<file path="config.mk">
export PLATFORM = asap7
export DESIGN_NAME = serial_adder_n
export DESIGN_NICKNAME = d
export VERILOG_FILES = /design/src/rtl/serial_adder_pkg.sv /design/src/rtl/serial_adder_deser.sv /design/src/rtl/serial_adder_n.sv
export SDC_FILE = /design/constraint.sdc
export NUM_CORES = 1
export LEC_CHECK = 0
export ABC_AREA = 1
export BUFFER_PORTS_ARGS = -buffer_cell BUFx2_ASAP7_75t_R
export CAP_MARGIN = 20
export CORE_MARGIN = 1.5
export CORE_UTILIZATION = 30
export CORNER = TC
export CTS_BUF_LIST = BUFx4_ASAP7_75t_R
export CTS_CLUSTER_DIAMETER = 25
export CTS_CLUSTER_SIZE = 25
export DETAILED_ROUTE_END_ITERATION = 6
export GPL_TIMING_DRIVEN = 0
export PLACE_DENSITY_LB_ADDON = 0.12
export REMOVE_ABC_BUFFERS = 1
export SLEW_MARGIN = 0
export SYNTH_ARGS = -nofsm -noshare
export SYNTH_HDL_FRONTEND = slang
export SYNTH_SLANG_ARGS = --single-unit
export TNS_END_PERCENT = 10
</file>
<file path="constraint.sdc">
# times in ps, capacitances in fF
create_clock -name clk -period 340 [get_ports clk]
set_input_delay 34 -clock clk [delete_from_list [all_inputs] [get_ports clk]]
set_output_delay 34 -clock clk [all_outputs]
set_load 5 [all_outputs]
</file>
<file path="src/rtl/serial_adder_pkg.sv">
// Shared types and constants for the bit-serial add/subtract unit.
package serial_adder_pkg;

    typedef enum logic [1:0] {
        IDLE  = 2'd0,
        LOAD  = 2'd1,
        DRIVE = 2'd2
    } state_e;

    localparam logic MODE_ADD = 1'b0;
    localparam logic MODE_SUB = 1'b1;

endpackage

</file>
<file path="src/rtl/serial_adder_deser.sv">
// LSB-first shift-in register: each enabled edge pushes bit_i in at the top,
// so after WIDTH loads the first bit received sits in data_o[0].
module serial_adder_deser #(
    parameter int unsigned WIDTH = 8
) (
    input  logic             clk,
    input  logic             rst_n,
    input  logic             load_i,
    input  logic             bit_i,
    output logic [WIDTH-1:0] data_o
);

    logic [WIDTH-1:0] data_q;
    logic [WIDTH-1:0] data_d;
    logic [WIDTH-1:0] shifted;

    generate
        if (WIDTH == 1) begin : g_single
            assign shifted = bit_i;
        end else begin : g_multi
            assign shifted = {bit_i, data_q[WIDTH-1:1]};
        end
    endgenerate

    // Next value: shift only when loading.
    always_comb begin
        data_d = data_q;
        if (load_i) begin
            data_d = shifted;
        end
    end

    // Shift register with asynchronous clear.
    always_ff @(posedge clk or negedge rst_n) begin
        if (!rst_n) begin
            data_q <= '0;
        end else begin
            data_q <= data_d;
        end
    end

    assign data_o = data_q;

endmodule

</file>
<file path="src/rtl/serial_adder_n.sv">
// Bit-serial WIDTH-bit add/subtract unit. Operands arrive LSB first starting
// on en_i; the WIDTH+1-bit result leaves LSB first with en_o on bit 0.
// Optional macro SERIAL_ADDER_N_ERR_EN adds err_o, a one-cycle pulse for
// every en_i seen while a transaction is in progress.
module serial_adder_n
    import serial_adder_pkg::*;
#(
    parameter int unsigned WIDTH = 8
) (
    input  logic clk,
    input  logic rst_n,
    input  logic in1,
    input  logic in2,
    input  logic en_i,
    input  logic sub_i,
`ifdef SERIAL_ADDER_N_ERR_EN
    output logic err_o,
`endif
    output logic out,
    output logic en_o,
    output logic busy
);

    // Counter spans 0..WIDTH (LOAD bit index, then DRIVE result index).
    localparam int unsigned CW = $clog2(WIDTH + 1);

    state_e           state_q, state_d;
    logic [CW-1:0]    cnt_q, cnt_d;
    logic             sub_q, sub_d;
    logic             out_q, out_d;
    logic             en_o_q, en_o_d;
    logic             shift_en;
    logic [WIDTH-1:0] a_val, b_val;
    logic [WIDTH:0]   sum_add, sum_sub, result;

    serial_adder_deser #(.WIDTH(WIDTH)) u_deser_a (
        .clk    (clk),
        .rst_n  (rst_n),
        .load_i (shift_en),
        .bit_i  (in1),
        .data_o (a_val)
    );

    serial_adder_deser #(.WIDTH(WIDTH)) u_deser_b (
        .clk    (clk),
        .rst_n  (rst_n),
        .load_i (shift_en),
        .bit_i  (in2),
        .data_o (b_val)
    );

    assign sum_add = {1'b0, a_val} + {1'b0, b_val};
    assign sum_sub = {1'b0, a_val} + {1'b0, ~b_val} + (WIDTH + 1)'(1);
    assign result  = (sub_q == MODE_ADD) ? sum_add : sum_sub;

    // Next-state, counter and output-bit selection.
    always_comb begin
        state_d  = state_q;
        cnt_d    = cnt_q;
        sub_d    = sub_q;
        shift_en = 1'b0;
        out_d    = 1'b0;
        en_o_d   = 1'b0;
        case (state_q)
            IDLE: begin
                if (en_i) begin
                    shift_en = 1'b1;
                    sub_d    = sub_i;
                    if (WIDTH > 1) begin
                        state_d = LOAD;
                        cnt_d   = CW'(1);
                    end else begin
                        state_d = DRIVE;
                        cnt_d   = CW'(0);
                    end
                end
            end
            LOAD: begin
                shift_en = 1'b1;
                if (cnt_q == CW'(WIDTH - 1)) begin
                    state_d = DRIVE;
                    cnt_d   = CW'(0);
                end else begin
                    cnt_d = cnt_q + CW'(1);
                end
            end
            DRIVE: begin
                out_d  = result[cnt_q];
                en_o_d = (cnt_q == CW'(0));
                if (cnt_q == CW'(WIDTH)) begin
                    state_d = IDLE;
                    cnt_d   = CW'(0);
                end else begin
                    cnt_d = cnt_q + CW'(1);
                end
            end
            default: begin
                state_d = IDLE;
                cnt_d   = CW'(0);
            end
        endcase
    end

    // State, counter, mode and registered outputs.
    always_ff @(posedge clk or negedge rst_n) begin
        if (!rst_n) begin
            state_q <= IDLE;
            cnt_q   <= '0;
            sub_q   <= MODE_ADD;
            out_q   <= 1'b0;
            en_o_q  <= 1'b0;
        end else begin
            state_q <= state_d;
            cnt_q   <= cnt_d;
            sub_q   <= sub_d;
            out_q   <= out_d;
            en_o_q  <= en_o_d;
        end
    end

`ifdef SERIAL_ADDER_N_ERR_EN
    logic err_q;

    // Flag a start strobe that arrives while a transaction is running.
    always_ff @(posedge clk or negedge rst_n) begin
        if (!rst_n) begin
            err_q <= 1'b0;
        end else begin
            err_q <= en_i && (state_q != IDLE);
        end
    end

    assign err_o = err_q;
`endif

    assign out  = out_q;
    assign en_o = en_o_q;
    assign busy = (state_q != IDLE);

endmodule
</file>
==> metrics.txt, run 1 <==
status=finished clean; Boundary Pins=9; Final setup violation count=0; Final Net Count=329; Routed wire per std cell=1.61 um; Final ANT Viol Nets=0; maximum buffer depth of the clock tree=2; CTS H-tree lvls=1; Port Buffers=8; post-route design area=38.6 sq um; Compound-Gate Fraction of Synth Area=between 20% and 30%; Max Slew Vio Count=0; Layout fillers=609; leading post-synthesis cells by cell area=DFFASRHQNx1, NOR2x1, OAI21x1, NAND2x1, AOI21x1; Setup Crit Path Kind=flop to flop; mapped cell area=35.6 sq um; fin crit share=94.4%; vias in the first global route=approximately 2.1k; final hold violations=0; clock sink count=25; DRT iter0 DRCs=41; Initial Util=31.2%; worst-margin pin slew=159 ps; site row count=39; drt drc=0; Worst Slack Setup Final=19.0 ps; R2R Setup Slk=19 ps; pre-CTS setup slack=5.28 ps; Syn. warnings=1; fin crit period=321 ps; CP arrival=359 ps; via count=roughly 2.3k; Max FO, Critical Path=7; Relative slew margins=between 50% and 60%; first-pass GRT wire length=1.03 mm; Max Cap Viol=0; Yosys top cell by area=DFFASRHQNx1; Diodes inserted=0; Total GRT Usage=4.13%; #FFs+latches synth=25; clk root buf=BUFx4; xor-xnor portion of the synthesized cell area=7.73%; reg2reg path depth=10; largest family of logic cells by synthesized area=simple AND/OR/NAND/NOR gates; Reg2Reg Launch Point=u_deser_a.data_o[3]$_DFFE_PN0P_; FF-to-FF End=out$_DFF_PN0_; post-synthesis sequential area ratio=a little over a quarter; Setup crit start kind=flop; Synth Instances=297; core area=114 sq um; M2 Usage GRT=10.7%; share of post-route cells with drive strength above 1=20.2%; WP data required=between 300 and 400 ps; Worst-path clk slew=30 ps; detailed placement HPWL=500 um; gp weighted congestion=0.533; M3 Use GR=7.68%; pin count of the biggest net entering global routing=33; Fmax=3.11 GHz; area grow syn2layout=8.39%; CTS tree=done; chip width=13.9 um; simple-gate area share of the yosys netlist=30.0%; post-route setup TNS=0 ps; GR peak layer=M2; remaining global-route overflow=0; Yosys cell types=30; RSZ-0062 raised after global routing=false; syn avg cell area=0.120 sq um; worst skew pair latency=57 ps; Layout Skew=~4.9 ps; total die area=193 sq um; first-pass detailed-route iteration total=3; area post-placement=37.8 sq um; CTS buffer count=3; area share of fa/ha/maj cells after synthesis=0.368%; M4 Usage GRT=1.10%; HP Class=input port to async pin; share of the synthesized area in the top cell type=26.6%; WHS=6.77 ps; DIE HEIGHT=about 14 um; endpoint type of the worst setup path=flop; Detailed Route WL=642 um; Avg Vias per Cell=5.70
[cell usage after synthesis (all sizes together)]
cell type	number
INV	44
OAI21	27
OA21	8
MAJ	1
AND3	4
AO21	19
DFFASRHQN	25
XOR2	9
BUF	16
NAND3	2
NOR2	52
OA211	1
NOR3	3
OR3	2
AND4	1
AOI211	1
AOI21	23
AND2	11
XNOR2	8
TIEHI	1
AO32	2
NAND2	37
[logic make-up after synthesis]
logic type                 Yosys count
AOI/OAI and AO/OA                   81
DFF                                 25
adders and majority gates            1
xor gates and xnor gates            17
other                                1
buffers and inverters               60
and+or+nand+nor                    112
[state kept, by name, indices dropped and copies added (netlist names)]
| register | flops |
|---|---|
| cnt_q | 4 |
| en_o | 1 |
| out | 1 |
| state_q | 2 |
| sub_q | 1 |
| u_deser_a.data_o | 8 |
| u_deser_b.data_o | 8 |
[per-layer routing]
layer / up-vias / routed length [um]
M5: 0 / 6
M7: - / 0
M6: 0 / 0
M2: 1281 / 315
M3: 40 / 298
M1: 951 / -
M4: 7 / 22
[stage by stage]
step | util (%) | instances
2_1_floorplan | - | 305
3_3_place_gp | 33.1 | 391
3_5_place_dp | 33.1 | 391
4_1_cts | 33.7 | 399
5_1_grt | 33.8 | 400
6_report | 33.8 | 400
[timing repair]
item,CTS,global route
hold buffers,4,0
setup endpoints to repair,0,1
setup buffers,0,1
resized for setup,0,0
hold endpoints to repair,28,0
[critical path, cell delays in order, from the launching register on]
cell and delay [ps]:
DFFASRHQNx1 93, XNOR2x2 64, NAND2x2 26, NOR2x2 17
NAND2x1 18, NAND3x1 12, AOI21x1 16, OAI21x1 13
AOI21x1 16, OAI21x1 13, AOI21x1 14
[how the worst max path moves through the flow]
| stage | from | to | cells past startpoint |
|---|---|---|---|
| 2_1_floorplan | u_deser_a.data_o[3]$_DFFE_PN0P_ | out$_DFF_PN0_ | 10 |
| 3_3_place_gp | sub_q$_DFFE_PN0P_ | out$_DFF_PN0_ | 9 |
| 3_5_place_dp | sub_q$_DFFE_PN0P_ | out$_DFF_PN0_ | 9 |
| 4_1_cts | sub_q$_DFFE_PN0P_ | out$_DFF_PN0_ | 9 |
| 5_1_grt | u_deser_b.data_o[1]$_DFFE_PN0P_ | out$_DFF_PN0_ | 10 |
| 6_report | u_deser_a.data_o[3]$_DFFE_PN0P_ | out$_DFF_PN0_ | 10 |
[placed cells by master (no fill, tap or decap), drive strengths merged]
cell and instances:
OA21 8, NOR2 52, AO32 2, XNOR2 8
XOR2 9, AOI211 1, NAND2 37, AO21 19
AOI21 23, OAI21 27, BUF 17, NAND3 2
DFFASRHQN 25, AND4 1, AND3 4, AND2 11
NOR3 3, OR3 2, TIEHI 25, MAJ 1
OA211 1, INV 44
[cell type report]
| class | instances | area (sq um) | share of cell area (%) |
|---|---|---|---|
| multi-input combinational | 211 | 22.4 | 58.1 |
| sequential | 25 | 9.48 | 24.5 |
| tap | 78 | 2.27 | 5.89 |
| inverter | 44 | 1.98 | 5.13 |
| tie | 25 | 1.09 | 2.83 |
| timing repair buffer | 13 | 0.962 | 2.49 |
| clock buffer | 4 | 0.408 | 1.06 |
Power of run 1 is not shown: default switching activity piles up to over one toggle a cycle in this logic, so the estimate is an artifact.
==> inputs of run 2 (changes only) <==
--- a/config.mk
+++ b/config.mk
@@ -9,7 +9,7 @@
 export BUFFER_PORTS_ARGS = -buffer_cell BUFx2_ASAP7_75t_R
 export CAP_MARGIN = 20
 export CORE_MARGIN = 1.5
-export CORE_UTILIZATION = 30
+export CORE_UTILIZATION = 39
 export CORNER = TC
 export CTS_BUF_LIST = BUFx4_ASAP7_75t_R
 export CTS_CLUSTER_DIAMETER = 25
==> run 2 against run 1 <==
Clock-buffer cell count fell by 1; first-iteration DRC count decreased by 20%; fmax about the same; sequential cell count did not move; die area is 18% lower; final cell count shrank 2.8%; critical endpoint unchanged.
==> metrics.txt, run 2 (synthesized netlist as in run 1, its figures left out) <==
status=finished clean (unchanged); DRT iter0 DRCs=33 (was 41); CP most frequent cell=AOI21x1 (unchanged); Initial Util=40.8% (was 31.2%); Max FO, Critical Path=7 (unchanged); CTS buffer count=3 (unchanged); endpoint type of the worst setup path=flop (unchanged); Avg Vias per Cell=5.96 (was 5.70); Fmax=3.11 GHz (about the same); WP data required=380 ps (was 378 ps); first-pass detailed-route iteration total=3 (unchanged); CP max stage delay=93 ps (about the same); clock sink count=25 (unchanged); Setup Crit Path Kind=flop to flop (unchanged); Layout Skew=3.92 ps (was 4.90 ps); critical path's slowest cell=DFFASRHQNx1 (unchanged); final hold violations=0 (unchanged); site row count=34 (was 39); clk root buf=BUFx4 (unchanged); Max Cap Viol=0 (unchanged); RSZ-0062 raised after global routing=false (unchanged); first-pass GRT wire length=1.00 mm (was 1.03 mm); post-route setup TNS=0 ps (unchanged); fin crit period=321 ps (about the same); Max Slew Vio Count=0 (unchanged); remaining global-route overflow=0 (unchanged); chip width=12.6 um (was 13.9 um); CTS H-tree lvls=1 (unchanged); fin cells=389 (was 400); DIE HEIGHT=12.6 um (was 13.9 um); Total GRT Usage=4.69% (was 4.13%); via count=2319 (was 2279); worst-margin pin slew=147 ps (was 159 ps); Setup crit start kind=flop (unchanged); detailed placement HPWL=489 um (was 500 um); pin count of the biggest net entering global routing=33 (unchanged); core area=87.2 sq um (was 114 sq um); Diodes inserted=0 (unchanged); final core utilization=43.8% (was 33.8%); CP Cell Sequence=XNOR2x2 > NAND2x2 > NOR2x2 > NAND2x1 > NAND3x1 > AOI21x1 > OAI21x1 > AOI21x1 > OAI21x1 > AOI21x1 (unchanged); hold-fix buffers at CTS=4 (unchanged); CTS tree=done (unchanged); vias in the first global route=2223 (was 2051); HP Class=input port to async pin (unchanged); Final setup violation count=0 (unchanged); commonest non-fill, non-tap cell in the layout=NOR2x1 (unchanged); Final Net Count=328 (was 329); share of post-route cells with drive strength above 1=19.9% (was 20.2%); Port Buffers=8 (unchanged); Final ANT Viol Nets=0 (unchanged); Placed Cells=381 (was 391); area grow syn2layout=7.28% (was 8.39%); postcts setup bufs=0 (unchanged); Boundary Pins=9 (unchanged); Worst-path clk slew=31 ps (was 30 ps); Layout fillers=516 (was 609); drt drc=0 (unchanged); Routed wire per std cell=1.53 um (was 1.61 um); CP arrival=361 ps (was 359 ps); worst skew pair latency=56 ps (was 57 ps); Relative slew margins=54.0% (was 50.2%); Resized Gates After CTS=0 (unchanged); commonest cells after routing, fill and taps aside=NOR2x1, INVx1, NAND2x1 (unchanged); Detailed Route WL=596 um (was 642 um); total die area=158 sq um (was 193 sq um); fin crit share=94.4% (about the same); gp weighted congestion=0.568 (was 0.533); maximum buffer depth of the clock tree=2 (unchanged)
[run 2: cell types whose count changed in the layout (fill, tap and decap cells not counted), sizes merged]
cell	change
BUF	-2
INV	+1
[run 2: cell type report]
| cell class | instances | area (sq um) | area share (%) |
|---|---|---|---|
| Inverter | 44 | 1.98 | 5.19 |
| Sequential cell | 25 | 9.48 | 24.8 |
| Clock buffer | 3 | 0.306 | 0.801 |
| Multi-Input combinational cell | 211 | 22.4 | 58.7 |
| Tie cell | 25 | 1.09 | 2.86 |
| Timing Repair Buffer | 12 | 0.875 | 2.29 |
| Tap cell | 68 | 1.98 | 5.19 |
| Clock inverter | 1 | 0.0875 | 0.229 |
[run 2: path summary, 6_finish.rpt]
path | from | end | slack (ps) | cells past startpoint
max reg2reg | u_deser_a.data_o[3]$_DFFE_PN0P_ | out$_DFF_PN0_ | 19 | 10
min in group clk | sub_i | sub_q$_DFFE_PN0P_ | 7 | 3
min reg2reg | state_q[0]$_DFFE_PN0P_ | cnt_q[0]$_DFFE_PN0P_ | 78 | 1
min | rst_n | u_deser_b.data_o[0]$_DFFE_PN0P_ | 4 | 2
max in group asynchronous | rst_n | u_deser_a.data_o[5]$_DFFE_PN0P_ | 308 | 2
max | u_deser_a.data_o[3]$_DFFE_PN0P_ | out$_DFF_PN0_ | 19 | 10
[run 2: critical path, delay by kind of cell, from the launching register on]
kind | cells | cell delay, ps
compound gates | 5 | 71
simple gates | 4 | 75
xor+xnor | 1 | 64
flops | 1 | 93
[run 2: metrics by stage]
step                setup slack [ps]  cell area (sq um)  hold slack (ps)
CTS                             15.4               38.2             4.54
floorplan                       35.7               35.0             12.8
global placement                16.2               37.5             56.0
detailed placement              12.6               37.5             56.1
global route                    2.37               38.2             6.39
finish                          18.9               38.2             4.48
[run 2: routing by layer]
metal  vias up  global-route usage (%)  routed length (um)
M3          42                    9.36                 290
M1         950                       -                   -
M5           0                   0.908                   8
M6           0                       0                   0
M4           8                   0.884                  18
M7           -                       0                   0
M2        1319                    11.5                 278
Power of run 2 is left out for the same reason.
==> inputs of run 3 (changes only) <==
--- a/config.mk
+++ b/config.mk
@@ -8,8 +8,9 @@
 export ABC_AREA = 1
 export BUFFER_PORTS_ARGS = -buffer_cell BUFx2_ASAP7_75t_R
 export CAP_MARGIN = 20
+export CORE_ASPECT_RATIO = 0.5
 export CORE_MARGIN = 1.5
-export CORE_UTILIZATION = 39
+export CORE_UTILIZATION = 25
 export CORNER = TC
 export CTS_BUF_LIST = BUFx4_ASAP7_75t_R
 export CTS_CLUSTER_DIAMETER = 25
@@ -18,6 +19,7 @@
 export GPL_TIMING_DRIVEN = 0
 export PLACE_DENSITY_LB_ADDON = 0.12
 export REMOVE_ABC_BUFFERS = 1
+export SKIP_CTS_REPAIR_TIMING = 1
 export SLEW_MARGIN = 0
 export SYNTH_ARGS = -nofsm -noshare
 export SYNTH_HDL_FRONTEND = slang
==> run 3 against run 2 <==
Register-to-register slack got worse by 4 ps; setup slack got worse by 4.1 ps; first-iteration DRC count decreased by 45%; wire length increased by 8.7%; cell area increased by 0.31%.
==> metrics.txt, run 3 (synthesized netlist as in run 1, its figures left out) <==
status=finished clean (unchanged); worst-margin pin slew=165 ps (was 147 ps); WP data required=382 ps (was 380 ps); DIE HEIGHT=11.4 um (was 12.6 um); post-route setup TNS=0 ps (unchanged); pin count of the biggest net entering global routing=33 (unchanged); Total GRT Usage=3.59% (was 4.69%); Fmax=3.08 GHz (was 3.11 GHz); RSZ-0062 raised after global routing=false (unchanged); CTS H-tree lvls=1 (unchanged); Final Net Count=332 (was 328); share of post-route cells with drive strength above 1=20.9% (was 19.9%); Routed M4 length=24 um (was 18 um); total die area=228 sq um (was 158 sq um); CTS buffer count=3 (unchanged); fin crit period=325 ps (was 321 ps); HP Class=input port to async pin (unchanged); drt drc=0 (unchanged); Layout fillers=641 (was 516); Boundary Pins=9 (unchanged); site row count=30 (was 34); Max FO, Critical Path=9 (was 7); area grow syn2layout=7.61% (was 7.28%); clk root buf=BUFx4 (unchanged); remaining global-route overflow=0 (unchanged); Port Buffers=8 (unchanged); Layout Skew=3.30 ps (was 3.92 ps); Routed wire per std cell=1.68 um (was 1.53 um); commonest non-fill, non-tap cell in the layout=NOR2x1 (unchanged); final hold violations=0 (unchanged); first-pass GRT wire length=1.04 mm (was 1.00 mm); chip width=19.9 um (was 12.6 um); Setup Crit Path Kind=flop to flop (unchanged); area of the multi-input gates=22.4 sq um (unchanged); CP arrival=367 ps (was 361 ps); Avg Vias per Cell=5.99 (was 5.96); detailed placement HPWL=525 um (was 489 um); endpoint type of the worst setup path=flop (unchanged); Detailed Route WL=648 um (was 596 um); maximum buffer depth of the clock tree=2 (unchanged); DRT iter0 DRCs=18 (was 33); Setup crit start kind=flop (unchanged); fin crit share=95.6% (was 94.4%); Initial Util=26.1% (was 40.8%); sequential cell area=9.48 sq um (unchanged); clock sink count=25 (unchanged); Max Cap Viol=0 (unchanged); core area=136 sq um (was 87.2 sq um); vias in the first global route=2134 (was 2223); Final ANT Viol Nets=0 (unchanged); M2 wire length=320 um (was 278 um); wire length on M3=291 um (was 290 um); via count=2305 (was 2319); gp weighted congestion=0.544 (was 0.568); Worst-path clk slew=30 ps (was 31 ps); top sig layer=M5 (unchanged); commonest cells after routing, fill and taps aside=NOR2x1, INVx1, NAND2x1 (unchanged); first-pass detailed-route iteration total=2 (was 3); CTS tree=done (unchanged); Diodes inserted=0 (unchanged); worst skew pair latency=57 ps (was 56 ps); Final setup violation count=0 (unchanged); Max Slew Vio Count=0 (unchanged); Relative slew margins=48.6% (was 54.0%)
## run 3: cell count changes in the layout (fill, tap and decap cells not counted)
| cell | change |
|---|---|
| BUFx3 | +4 |
## run 3: area by class of cell
| type | count | share of cell area, % |
|---|---|---|
| multi-input combinational | 211 | 58.5 |
| sequential | 25 | 24.7 |
| clock inverter | 1 | 0.228 |
| inverter | 44 | 5.17 |
| clock buffer | 3 | 0.798 |
| tie | 25 | 2.85 |
| timing repair buffer | 16 | 3.19 |
| tap | 60 | 4.56 |
## run 3: metrics by stage
stage | cell area, sq um | setup WS [ps] | cells | utilization [%] | hold slack [ps]
detailed placement | 37.3 | 7.95 | 373 | 27.3 | 58.3
floorplan | 35.0 | 35.7 | 305 | - | 12.8
finish | 38.3 | 14.8 | 385 | 28.1 | 5.43
global route | 38.3 | 0.0350 | 385 | 28.1 | 3.34
global placement | 37.3 | 7.80 | 373 | 27.3 | 57.5
CTS | 37.7 | 9.85 | 377 | 27.6 | -8.56
## run 3: path summary, 6_finish.rpt
check | start | endpoint | cells past startpoint | slack [ps]
max | sub_q$_DFFE_PN0P_ | out$_DFF_PN0_ | 9 | 15
min reg2reg | state_q[0]$_DFFE_PN0P_ | cnt_q[0]$_DFFE_PN0P_ | 1 | 78
max reg2reg | sub_q$_DFFE_PN0P_ | out$_DFF_PN0_ | 9 | 15
max in group asynchronous | rst_n | u_deser_a.data_o[1]$_DFFE_PN0P_ | 2 | 304
min | rst_n | u_deser_a.data_o[6]$_DFFE_PN0P_ | 2 | 5
min in group clk | sub_i | sub_q$_DFFE_PN0P_ | 3 | 9
## run 3: layer usage
layer / vias to the layer above / track usage, %
M1: 958 / -
M2: 1280 / 9.05
M3: 56 / 6.61
M4: 11 / 1.05
M5: 0 / 0.769
M6: 0 / 0
M7: - / 0
## run 3: critical path, stage by stage, from the launching register on
cell	delay, ps
DFFASRHQNx1	108
INVx3	44
NOR2x1	20
AO21x1	26
XOR2x2	27
AO21x1	21
AO21x1	24
OAI21x1	11
OAI21x1	14
AOI21x1	13
Power of run 3 is left out for the same reason.
